[src/rtl/imm_extend_pipe.sv]
// imm_extend_pipe: widens an immediate field (zero/sign/ones-fill/sign+shift) behind a
// valid/ready interface whose 2-entry skid buffer keeps one transfer per cycle under backpressure.
module imm_extend_pipe #(
    parameter int IN_W      = 7,
    parameter int OUT_W     = 20,
    parameter int SHIFT_AMT = 1,
    parameter int CNT_W     = 8
) (
    input  logic             clk,
    input  logic             reset,
    input  logic             in_valid,
    output logic             in_ready,
    input  logic [IN_W-1:0]  in_imm,
    input  logic [1:0]       in_mode,
    output logic             out_valid,
    input  logic             out_ready,
    output logic [OUT_W-1:0] out_data,
    output logic [CNT_W-1:0] out_count
);
    if (IN_W < 1 || IN_W > OUT_W || OUT_W > 32 || SHIFT_AMT < 0 || SHIFT_AMT > OUT_W - 1 || CNT_W < 1) begin : g_bad_param
        $error("imm_extend_pipe: parameter out of range");
    end

    typedef enum logic [1:0] {EMPTY, ONE, TWO} state_t;

    state_t           state_q, state_d;
    logic [OUT_W-1:0] main_q, main_d, skid_q, skid_d;
    logic [CNT_W-1:0] count_q, count_d;
    logic [OUT_W-1:0] zx, sx, ext;
    logic             in_xfer, out_xfer;

    // Size casts keep the IN_W==OUT_W case legal: no zero-width replications.
    assign zx  = OUT_W'(in_imm);
    assign sx  = OUT_W'($signed(in_imm));
    assign ext = in_mode == 2'b00 ? zx :
                 in_mode == 2'b01 ? sx :
                 in_mode == 2'b10 ? zx | ~OUT_W'({IN_W{1'b1}}) :
                 sx << SHIFT_AMT;

    assign in_ready  = state_q != TWO;
    assign out_valid = state_q != EMPTY;
    assign out_data  = main_q;
    assign out_count = count_q;
    assign in_xfer   = in_valid & in_ready;
    assign out_xfer  = out_valid & out_ready;

    always_comb begin
        state_d = state_q;
        main_d  = main_q;
        skid_d  = skid_q;
        count_d = count_q + CNT_W'(out_xfer);
        case (state_q)
            EMPTY: if (in_xfer) begin
                main_d  = ext;
                state_d = ONE;
            end
            ONE: if (in_xfer && out_xfer) begin
                main_d = ext;
            end else if (in_xfer) begin
                skid_d  = ext;
                state_d = TWO;
            end else if (out_xfer) begin
                state_d = EMPTY;
            end
            TWO: if (out_xfer) begin
                main_d  = skid_q;
                state_d = ONE;
            end
            default: state_d = EMPTY;
        endcase
    end

    always_ff @(posedge clk) begin
        if (reset) begin
            state_q <= EMPTY;
            main_q  <= '0;
            skid_q  <= '0;
            count_q <= '0;
        end else begin
            state_q <= state_d;
            main_q  <= main_d;
            skid_q  <= skid_d;
            count_q <= count_d;
        end
    end
endmodule
[config.mk]
export PLATFORM = ihp-sg13g2
export DESIGN_NAME = imm_extend_pipe
export DESIGN_NICKNAME = d
export VERILOG_FILES = /design/src/rtl/imm_extend_pipe.sv
export SDC_FILE = /design/constraint.sdc
export NUM_CORES = 1
export LEC_CHECK = 0
export BUFFER_PORTS_ARGS = -buffer_cell sg13g2_buf_4
export CORE_MARGIN = 20
export CORE_UTILIZATION = 57
export CTS_CLUSTER_DIAMETER = 200
export DETAILED_ROUTE_END_ITERATION = 8
export PLACE_DENSITY = 0.89
export SLEW_MARGIN = 20
export SYNTH_ARGS = -nofsm -noshare
export SYNTH_HDL_FRONTEND = slang
export SYNTH_SLANG_ARGS = --single-unit
export TNS_END_PERCENT = 5
[constraint.sdc]
create_clock -name clk -period 2.9 [get_ports clk]
set_input_delay 0.87 -clock clk [delete_from_list [all_inputs] [get_ports clk]]
set_output_delay 0.87 -clock clk [all_outputs]
set_load 0.005 [all_outputs]
### After elaboration in Yosys (flattened, before gate mapping)

Index checks and enable logic that the tools add are counted.

| operators by class | value |
|---|---|
| reduce and logical (&&, ||, !) cells | 8 |
| mux-type cells | 13 |
| equal/unequal tests | 10 |
| bitwise operators | 3 |
| add/sub/neg operators | 1 |

Operators by type and width:

| cell | count |
|---|---|
| $mux W20 | 6 |
| $pmux W20 S3 | 1 |
| $mux W2 | 5 |
| $ne A2 B2 Y1 const B | 5 |
| $add A8 B1 Y8 | 1 |
| $reduce_and A4 Y1 | 2 |
| $pmux W2 S3 | 1 |
| $eq A2 B1 Y1 const B | 2 |
| $eq A2 B2 Y1 const B | 2 |
| $logic_not A2 Y1 | 2 |
| $ne A3 B3 Y1 const B | 1 |
| $reduce_and A3 Y1 | 1 |
| $reduce_bool A3 Y1 | 1 |
| $and A1 B1 Y1 | 2 |
| $reduce_bool A2 Y1 | 1 |
| $logic_and A1 B1 Y1 | 1 |
| $not A1 Y1 | 1 |

| storage, ports and cells | value |
|---|---|
| logic and storage cells | 39 |
| input port bits | 13 |
| output and inout port bits | 30 |
| flip-flop bits (word level) | 50 |

### Longest topological paths before layout

Gate-level depths: netlist (run 1).

| depth | value |
|---|---|
| depth after elaboration | 6 |
| depth in mapped cells | 6 |
| depth with buffers taken out | 5 |

### Least setup slack after synthesis (run 1)

Ideal clock, no wire load.

| timing path | value |
|---|---|
| path kind | input to register |
| from | input port in_valid |
| to | register main_q[0] (netlist: out_data[0]) |
| path slack | 1,365 ps |
| data arrival time | 1,410 ps |
| path buffers | 2 |
| stages | 6 |
| setup time | 125 ps |
| data required time | 2,775 ps |
| cell sequence | nor2b_2 a22oi_1 buf_4 buf_8 a21o_1 a21oi_2 |

| on the way | value |
|---|---|
| longest elaborated chain between the ends | 4 |
| elaborated cells between the ends (all ways) | 5 |
| classes of those cells | eq/ne: 2; bitwise: 1; reduce/logical: 2 |

Ends and longest elaborated chain:

| what | line | source |
|---|---|---|
| start: declaration | 11 | `input logic in_valid,` |
| $and A1 B1 Y1 (*) | 44 | `assign in_xfer = in_valid & in_ready;` |
| $logic_and A1 B1 Y1 | 57 | `ONE: if (in_xfer && out_xfer) begin` |
| $ne A2 B2 Y1 (no source line) | n/a |  |
| $reduce_and A4 Y1 (no source line) (*) | n/a |  |
| end signal: assignment | 81 | `main_q <= main_d;` |
| end: declaration | 27 | `logic [OUT_W-1:0] main_q, main_d, skid_q, skid_d;` |

Every way passes the cells marked *; elsewhere a longest branch is shown, timed or not.
A chain may end at the register's enable or synchronous reset.

### Worst setup path in the final report (run 1)

| timing path | value |
|---|---|
| from | register state_q[0] |
| to | output port out_valid |

| on the way | value |
|---|---|
| longest elaborated chain between the ends | 1 |

Ends and longest elaborated chain:

| what | line | source |
|---|---|---|
| start: declaration | 26 | `state_t state_q, state_d;` |
| start signal: assignment | 80 | `state_q <= state_d;` |
| $reduce_bool A2 Y1 | 41 | `assign out_valid = state_q != EMPTY;` |
| end: declaration | 15 | `output logic out_valid,` |

Every way passes these cells.

==> metrics.md, run 1 <==
| Metric | Value |
|---|---|
| Status | finished, final reports clean |
| Worst min-delay path class | reg -> reg |
| Yosys top cell by area | dfrbpq_1 |
| Hold_sp | out_data[2]$_SDFFE_PP0P_ |
| HPWL Detailed | between 4 and 5 mm |
| Die Ht | roughly 110 um |
| Seq. cell area | 0.00127 mm2 |
| Final cell count without fillers | 232 |
| Peak fanout along the critical path | 7 |
| Unrepaired setup endpoints after global routing | false |
| WL Metal3 | roughly 2.2 mm |
| FMAX | 0.560 GHz |
| R2R setup slack | about 1.7 ns |
| Core ar. | between 0.004 and 0.005 mm2 |
| Worst path max stage delay | 0.24 ns |
| Tmin final | 1.79 ns |
| Placement Cell Area | approximately 0.0033 mm2 |
| Clk_skew | 0.0112 ns |
| Sequential share of the synthesized area | 48.4% |
| Total Power | approximately 0.71 mW |
| Via count | roughly 1200 |
| Share of layout cells above drive strength 1 | 22.0% |
| TritonRoute pass-1 iters | 4 |
| Clock power share | between 10% and 20% |
| Unique cell type count in the Yosys netlist | 30 |
| Worst endpoint data arrival time | just over 0.9 ns |
| Tightest Pin Transition | between 0.2 and 0.25 ns |
| Post-Route Utilization | between 70% and 80% |
| Clock Sinks | 26 |
| Root Driver | buf_2 |
| Final setup viols | 0 |
| Relative slew margins | 90.6% |
| Setup_tns | 0 ns |
| Vias in the first global route | around 1300 |
| First-pass GRT wire length | about 7.7 mm |
| IO Port Bufs | 42 |
| Overflow after GRT | 0 |
| Crit path launch type | flip-flop |
| Sw power | 0.123 mW |
| Final worst path period share | 61.6% |
| CTS clk-pin slew, worst paths | roughly 0.070 ns |
| Post-CTS resize count | 0 |
| Die Span X | 108 um |
| Required @ worst endpoint | roughly 2.0 ns |
| Skew-Pair Late Insertion Delay | ~0.21 ns |
| Metal4 wire len | ~120 um |
| Worst hold path endpoint | out_data[2]$_SDFFE_PP0P_ |
| Syn avg cell area | 15.8 um2 |
| Tap Count | 0 |
| Max Cap Violations | 0 |
| Htree depth | 2 |
| Critical Path, Cell by Cell | nor2_1 > inv_1 > buf_4 |
| DRC viols | 0 |
| Max VDD drop | roughly 1.5 mV |
| Placed cell count | 225 |
| Endpoint class of the critical path | output port |
| Fill cell count | 194 |
| Clk buf depth | 2 |
| Final instance area | about 0.0034 mm2 |
| #FFs+latches synth | 26 |
| YS warnings | 1 |
| GRT Metal3 Usage | under 10% |
| Max-fanout violation count | 0 |
| Detail Route Antenna Nets | 0 |
| Largest net degree at the start of global routing | 9 |
| CTS tree | built |
| Ant diodes | 0 |
| Mapped cell area | approximately 0.0026 mm2 |
| WHS | 0.311 ns |
| Initial core utilization | between 60 and 70% |
| Antenna violations before repair | 0 |
| Routed len/inst | 21.6 um |
| GP Congestion | between 0.4 and 0.5 |
| Vias/cell | roughly 5.3 |
| Crit path max-delay family | flip-flops |
| Metal4 usage | 0% |
| Commonest cells post-synth | nor2_1, dfrbpq_1, buf_1, nor3_1, nand2_1 |
| Hold buffers post-CTS | 0 |
| R2r endpoint | out_data[6]$_SDFFE_PP0P_ |
| Logic pwr share | a little over an eighth |
| Share of the synthesized area in the top cell type | between 40 and 50% |
| Cell Pwr Density | 209 mW/mm2 |
| Mapped Cells | about 170 |
| Post-CTS Setup Inserts | 0 |
| Multi-input logic area | roughly 0.0012 mm2 |
| Setup CP Type | reg -> out |
| R2R cell count | 6 |
| Final net count | ~250 |
| Iter 0 DRT Violations | 105 |
| Sequential share of power | a little under three quarters |
| GR Util Metal2 | about 16% |
| WL Metal2 | between 2 and 3 mm |
| Worst reg2reg path startpoint | state_q[0]$_SDFFE_PP0P_ |
| Post-placement setup slack | 1.01 ns |
| Die area | between 0.01 and 0.015 mm2 |
| Routed WL | about 5.0 mm |
| Static leakage | ~80 nW |
| Area Growth Syn to Fin | 29.0% |
| Most frequent cell after synthesis | nor2_1 |
| Worst path slowest cell | dfrbpq_1 |
| Num CTS Buffers | 5 |
| IO Count | 43 |
| Rows | 17 |
| Top FF cell, synth | dfrbpq_1 |
| Slew Viols, Final | 0 |
| Min-Delay Path Depth | 2 |
| Int Pwr | just under 0.6 mW |
| GRT Util Overall | just over 6% |
| Worst Path Buf+Inv | 2 |
| GRT busiest layer | Metal2 |
| Final-report hold violation count | 0 |
| Synth top area cells | dfrbpq_1, nor2_1, mux2_1 |
| Switching Share | between 10% and 20% |
| Setup WS post-layout | 1.11 ns |
[sequential cells by signal, summed over array words and instances (netlist names)]
register,flops
skid_q,8
out_data,8
state_q,2
out_count,8
[worst max-delay path by stage]
stage / start / to / slack, ns / depth (start not counted)
2_1_floorplan: in_valid / out_data[0]$_SDFFE_PP0P_ / 1.37 / 6
3_3_place_gp: in_valid / out_data[4]$_SDFFE_PP0P_ / 1.06 / 7
3_5_place_dp: in_valid / out_data[4]$_SDFFE_PP0P_ / 1.01 / 7
4_1_cts: state_q[0]$_SDFFE_PP0P_ / out_valid / 1.12 / 3
5_1_grt: state_q[0]$_SDFFE_PP0P_ / out_valid / 1.05 / 3
6_report: state_q[0]$_SDFFE_PP0P_ / out_valid / 1.11 / 3
[layer usage]
metal,share of wire (%),up-vias
Metal3,44,30
Metal4,2.3,0
Metal5,0,-
Metal2,54,534
Metal1,-,672
[layout make-up]
type	count	share of cell area, %
timing repair buffer	53	20.3
clock inverter	2	0.321
multi-input combinational	117	34.3
sequential	26	37.5
clock buffer	5	1.34
tie	26	5.56
inverter	3	0.642
[cells in the final DEF (no fill, tap or decap), types with 2 or more instances in the layout]
cell type / Yosys / final
a21oi_1: 5 / 5
and2_1: 2 / 2
buf_1: 15 / 11
buf_2: 2 / 5
buf_4: 1 / 42
dfrbpq_1: 26 / 26
inv_1: 2 / 4
mux2_1: 8 / 8
nand2_1: 9 / 9
nand2b_1: 3 / 3
nand3_1: 4 / 4
nand3b_1: 6 / 6
nand4_1: 2 / 2
nor2_1: 36 / 36
nor2b_1: 3 / 3
nor3_1: 10 / 10
nor4_1: 2 / 2
o21ai_1: 7 / 7
or3_1: 6 / 6
tiehi: 1 / 26
xnor2_1: 5 / 5
xor2_1: 3 / 3
[cells by family (layout without fill, tap and decap cells)]
| logic type | Yosys count | after routing | synth area share [%] |
|---|---|---|---|
| compound gates | 15 | 15 | 5.58 |
| xor+xnor | 8 | 8 | 4.41 |
| buf+inv | 22 | 63 | 7.10 |
| flops | 26 | 26 | 48.4 |
| mux | 8 | 8 | 5.52 |
| other cells | 1 | 26 | 0.276 |
| simple gates | 86 | 86 | 28.7 |
[tightest hold or removal path: cells and delay by family (launching register included)]
kind	cells	cell delay, ns
compound gates	1	0.04
simple gates	1	0.05
flops	1	0.20
[power by group through the flow]
stage | Sequential, mW | Combinational [mW] | Clock (mW)
after floorplan | 0.516 | 0.0503 | 0
after global placement | 0.517 | 0.0895 | 0
after detailed placement | 0.518 | 0.0926 | 0
after CTS | 0.507 | 0.0930 | 0.113
after global routing | 0.507 | 0.103 | 0.124
final | 0.507 | 0.0933 | 0.109
Power figures use the tool's default switching activity.
==> run 2, diff against run 1 <==
CORE_UTILIZATION = 53   (was 57)
PLACE_DENSITY = 0.84   (was 0.89)
clock period = 1.7 ns   (was 2.9 ns; I/O delays follow)
==> run 2 against run 1 <==
  * Count of clock-buffer cells in the layout stayed put
  * Via count is 0.40% higher
  * Register-to-register slack worse by 1.0 ns
  * Critical path type unchanged
==> metrics.md, run 2 (synthesized netlist as in run 1, its figures left out) <==
| Metric | Value |
|---|---|
| Worst reg2reg path startpoint | state_q[1]$_SDFFE_PP0P_ |
| Max VDD drop | roughly 2.3 mV |
| TritonRoute pass-1 iters | 4 |
| CTS clk-pin slew, worst paths | 0.05 ns |
| GP Congestion | ~0.56 |
| Worst min-delay path class | reg -> reg |
| Endpoint class of the critical path | output port |
| Clock Sinks | 26 |
| Vias/cell | roughly 5.3 |
| Worst Setup SP | state_q[1]$_SDFFE_PP0P_ |
| Clock power share | 18.8% |
| Die Span X | 110 um |
| Switching Share | 16.7% |
| Skew-Pair Late Insertion Delay | 0.19 ns |
| Core ar. | ~0.0045 mm2 |
| Die Ht | about 110 um |
| Htree depth | 2 |
| Static leakage | between 90 and 100 nW |
| IO Port Bufs | 42 |
| FMAX | between 0.7 and 0.8 GHz |
| Detail Route Antenna Nets | 0 |
| Tightest Pin Transition | roughly 0.24 ns |
| Root Driver | buf_4 |
| Required @ worst endpoint | between 1 and 1.5 ns |
| Sequential share of power | a little under 70% |
| Tmin final | 1.42 ns |
| Hold buffers post-CTS | 0 |
| Worst path max stage delay | 0.23 ns |
| Tap Count | 0 |
| Share of layout cells above drive strength 1 | a little over a fifth |
| Sw power | between 0.2 and 0.25 mW |
| Routed len/inst | about 21 um |
| Min-Delay Path Depth | 2 |
| Antenna violations before repair | 0 |
| Clk_skew | 0.00557 ns |
| Largest net degree at the start of global routing | 9 |
| Most common cell after layout, fill and taps aside | buf_4 |
| Hold_sp | out_data[6]$_SDFFE_PP0P_ |
| Num CTS Buffers | 5 |
| Slew Viols, Final | 0 |
| Via count | between 1000 and 1500 |
| Area Growth Syn to Fin | 30.0% |
| Most frequent cells in the layout | buf_4, nor2_1, dfrbpq_1, tiehi, buf_1 |
| WHS | between 0.3 and 0.4 ns |
| Final setup viols | 0 |
| Int Pwr | between 1 and 1.5 mW |
| Final-report hold violation count | 0 |
| Unrepaired setup endpoints after global routing | false |
| Relative slew margins | 90.4% |
| HPWL Detailed | about 4 mm |
| Worst hold path endpoint | out_data[6]$_SDFFE_PP0P_ |
| IO Count | 43 |
| Ant diodes | 0 |
| R2r endpoint | out_data[0]$_SDFFE_PP0P_ |
| Max Cap Violations | 0 |
| CTS tree | built |
| R2R setup slack | approximately 0.65 ns |
| Setup_tns | 0 ns |
| Post-CTS Setup Inserts | 0 |
| Post-CTS resize count | 0 |
| Clk buf depth | 2 |
| Final net count | 245 |
| Die area | roughly 0.012 mm2 |
| Critical Path, Cell by Cell | nor2_1 > inv_1 > buf_4 |
| First-pass GRT wire length | 7.88 mm |
| Iter 0 DRT Violations | between 90 and 100 |
| Vias in the first global route | approximately 1300 |
| GRT Util Overall | 5.85% |
| Max-fanout violation count | 0 |
| Crit path launch type | flip-flop |
| Setup CP Type | reg -> out |
| DRC viols | 0 |
| Worst endpoint data arrival time | between 0.9 and 1 ns |
| Status | finished, final reports clean |
| Peak fanout along the critical path | 6 |
| Routed WL | ~4.9 mm |
| Worst path slowest cell | dfrbpq_1 |
| Initial core utilization | a little under 60% |
| Logic pwr share | 12.5% |
| Final worst path period share | 83.3% |
| R2R cell count | 5 |
| Overflow after GRT | 0 |
| Rows | 17 |
| Cell Pwr Density | between 300 and 400 mW/mm2 |
## run 2: power groups by stage
stage | Clock [mW] | Sequential, mW | Combinational (mW)
floorplan | 0 | 0.880 | 0.0859
global placement | 0 | 0.883 | 0.152
detailed placement | 0 | 0.884 | 0.156
CTS | 0.245 | 0.872 | 0.158
global route | 0.266 | 0.874 | 0.174
finish | 0.238 | 0.872 | 0.158
## run 2: critical path, delay by kind of cell (launching register included)
family	cells	cell delay [ns]
buf+inv	2	0.26
flops	1	0.23
simple gates	1	0.23
## run 2: final cells by class
class | instances | area (um2)
flip-flops and latches | 26 | 1270
repair buffers | 53 | 689
tie cells | 26 | 189
clock buffers | 5 | 72.6
multi-input cells | 117 | 1160
clock inverters | 2 | 10.9
fillers | 195 | 1080
inverters | 3 | 21.8
## run 2: routing by layer
layer / routed length (um) / up-vias / track usage, %
Metal4: 124 / 0 / 0
Metal5: 0 / - / 0
Metal3: 2270 / 18 / 9.44
Metal2: 2550 / 558 / 14.6
Metal1: - / 665 / -
## run 2: worst max path at each step
| stage | endpoint | slack [ns] |
|---|---|---|
| final | out_valid | 0.28 |
| after detailed placement | out_data[1]$_SDFFE_PP0P_ | 0.28 |
| after global routing | out_valid | 0.22 |
| after floorplan | out_data[0]$_SDFFE_PP0P_ | 0.53 |
| after CTS | out_valid | 0.29 |
| after global placement | out_data[1]$_SDFFE_PP0P_ | 0.32 |
## run 2: stage by stage
stage | instance area (um2) | instances | total power, mW | util [%] | worst slack [ns]
6_report | 3420 | 232 | 1.27 | 75.9 | 0.283
2_1_floorplan | 2810 | 191 | 0.966 | - | 0.525
5_1_grt | 3420 | 232 | 1.31 | 75.9 | 0.217
4_1_cts | 3420 | 232 | 1.28 | 75.9 | 0.295
3_5_place_dp | 3340 | 225 | 1.04 | 74.1 | 0.277
3_3_place_gp | 3340 | 225 | 1.04 | 74.1 | 0.322
==> run 3, diff against run 2 <==
CORE_UTILIZATION = 48   (was 53)
PLACE_DENSITY = 0.8   (was 0.84)
clock period = 1.3 ns   (was 1.7 ns; I/O delays follow)
==> run 3 against run 2 <==
  * Die area increased by 6.6%
  * Worst hold slack improved by 0.0036 ns
  * Via count decreased by 4.4%
  * Clock skew increased by 0.0010 ns
  * Global-route usage decreased by 0.12 points
  * Cell count unchanged
  * Count of clock-buffer cells in the layout unchanged
  * Power increased by 32%
  * Combinational power increased by 32%
  * First-iteration DRC count decreased by 41%
  * Critical path type unchanged
  * Largest power group unchanged
  * Highest routed layer unchanged
==> metrics.md, run 3 (synthesized netlist as in run 1, its figures left out) <==
| Metric | Value |
|---|---|
| Static leakage | 117 nW |
| Die area | approximately 0.013 mm2 |
| R2R setup slack | around 0.24 ns |
| Ant diodes | 0 |
| WHS | 0.309 ns |
| Vias in the first global route | roughly 1300 |
| CTS clk-pin slew, worst paths | ~0.05 ns |
| Fill cell count | roughly 260 |
| Worst Path Buf+Inv | 2 |
| Cell Pwr Density | around 500 mW/mm2 |
| Worst min-delay path class | reg -> reg |
| Placement Cell Area | roughly 0.0033 mm2 |
| Tightest Pin Transition | roughly 0.22 ns |
| Max Cap Violations | 0 |
| Unrepaired setup endpoints after global routing | false |
| HPWL Detailed | between 4 and 5 mm |
| Worst path slowest cell | dfrbpq_1 |
| Clk buf depth | 2 |
| Initial core utilization | a little over half |
| Max-fanout violation count | 0 |
| Area Growth Syn to Fin | 30.1% |
| Clk_skew | roughly 0.0066 ns |
| Iter 0 DRT Violations | 57 |
| Most common cell after layout, fill and taps aside | buf_4 |
| Final setup viols | 0 |
| Htree depth | 2 |
| Rows | 18 |
| TritonRoute pass-1 iters | 4 |
| Max VDD drop | between 5 and 6 mV |
| Post-CTS Setup Inserts | 0 |
| Core ar. | 0.00500 mm2 |
| Setup_tns | 0 ns |
| Detail Route Antenna Nets | 0 |
| Status | finished, final reports clean |
| Required @ worst endpoint | approximately 0.91 ns |
| First-pass GRT wire length | between 7 and 8 mm |
| GP Congestion | about 0.47 |
| Final-report hold violation count | 0 |
| Worst endpoint data arrival time | 0.82 ns |
| Skew-Pair Late Insertion Delay | ~0.20 ns |
| Total Power | 1.67 mW |
| Slew Viols, Final | 0 |
| Overflow after GRT | 0 |
| GRT Util Overall | around 5.7% |
| Routed WL | 5.02 mm |
| Final worst path period share | 92.8% |
| Final instance area | 0.00342 mm2 |
| Die Ht | between 100 and 150 um |
| Critical Path, Cell by Cell | nor2b_1 > inv_4 > buf_4 |
| Clock Sinks | 26 |
| Num CTS Buffers | 5 |
| IO Port Bufs | 42 |
| Die Span X | 114 um |
| CTS tree | built |
| Crit path launch type | flip-flop |
| Routed len/inst | roughly 22 um |
| Placed cell count | between 200 and 250 |
| Via count | about 1200 |
| Final cell count without fillers | between 200 and 250 |
| Endpoint class of the critical path | output port |
| Largest net degree at the start of global routing | 9 |
| Seq. cell area | ~0.0013 mm2 |
| DRC viols | 0 |
| Multi-input logic area | approximately 0.0012 mm2 |
| Relative slew margins | between 90% and 100% |
| Crit path max-delay family | flip-flops |
| Most frequent cells in the layout | buf_4, nor2_1, dfrbpq_1, tiehi, buf_1 |
| Share of layout cells above drive strength 1 | between 20 and 25% |
| Peak fanout along the critical path | 6 |
| Vias/cell | 5.11 |
| Final net count | 245 |
| IO Count | 43 |
| Setup CP Type | reg -> out |
| FMAX | 0.829 GHz |
| Root Driver | buf_4 |
| Tmin final | 1.21 ns |
| Worst path max stage delay | around 0.25 ns |
| Antenna violations before repair | 0 |
| Tap Count | 0 |
## run 3: final timing paths
kind,startpoint,end,cells after the start
worst min register to register,out_data[0]$_SDFFE_PP0P_,out_data[0]$_SDFFE_PP0P_,2
worst min-delay path,out_data[0]$_SDFFE_PP0P_,out_data[0]$_SDFFE_PP0P_,2
worst max register to register,state_q[1]$_SDFFE_PP0P_,out_data[0]$_SDFFE_PP0P_,5
worst max-delay path,state_q[1]$_SDFFE_PP0P_,in_ready,3
## run 3: through the flow
step | utilization (%) | setup slack [ns]
2_1_floorplan | - | 0.245
3_3_place_gp | 66.8 | 0.0989
4_1_cts | 68.4 | 0.0165
5_1_grt | 68.5 | 0.0169
3_5_place_dp | 66.8 | 0.0554
6_report | 68.5 | 0.0934
## run 3: routing by layer
layer	share of wire (%)	GRT usage, %	routed length, um
Metal5	0	0	0
Metal2	54	15.0	2720
Metal3	45	8.72	2240
Metal4	1.3	0	66
## run 3: final cells by class
| class | instances | share of cell area, % |
|---|---|---|
| sequential | 26 | 37.2 |
| multi-input combinational | 117 | 34.1 |
| inverter | 3 | 0.636 |
| clock inverter | 2 | 0.318 |
| timing repair buffer | 53 | 20.1 |
| tie | 26 | 5.51 |
| clock buffer | 5 | 2.12 |
## run 3: where the power goes
group | internal, mW | switching, mW | total (mW)
Sequential | 1.12 | 0.0178 | 1.14
Clock | 0.147 | 0.180 | 0.327
Combinational | 0.113 | 0.0947 | 0.208
Total | 1.38 | 0.292 | 1.67
## run 3: tightest hold or removal path: stages (launching register included)
cell	delay [ns]
dfrbpq_1	0.19
nand2_1	0.04
a21oi_2	0.05
## run 3: what timing repair did
item                                    CTS  global route
endpoints found under the setup margin    0             1
hold buffers                              0             0
resized for setup                         0             1
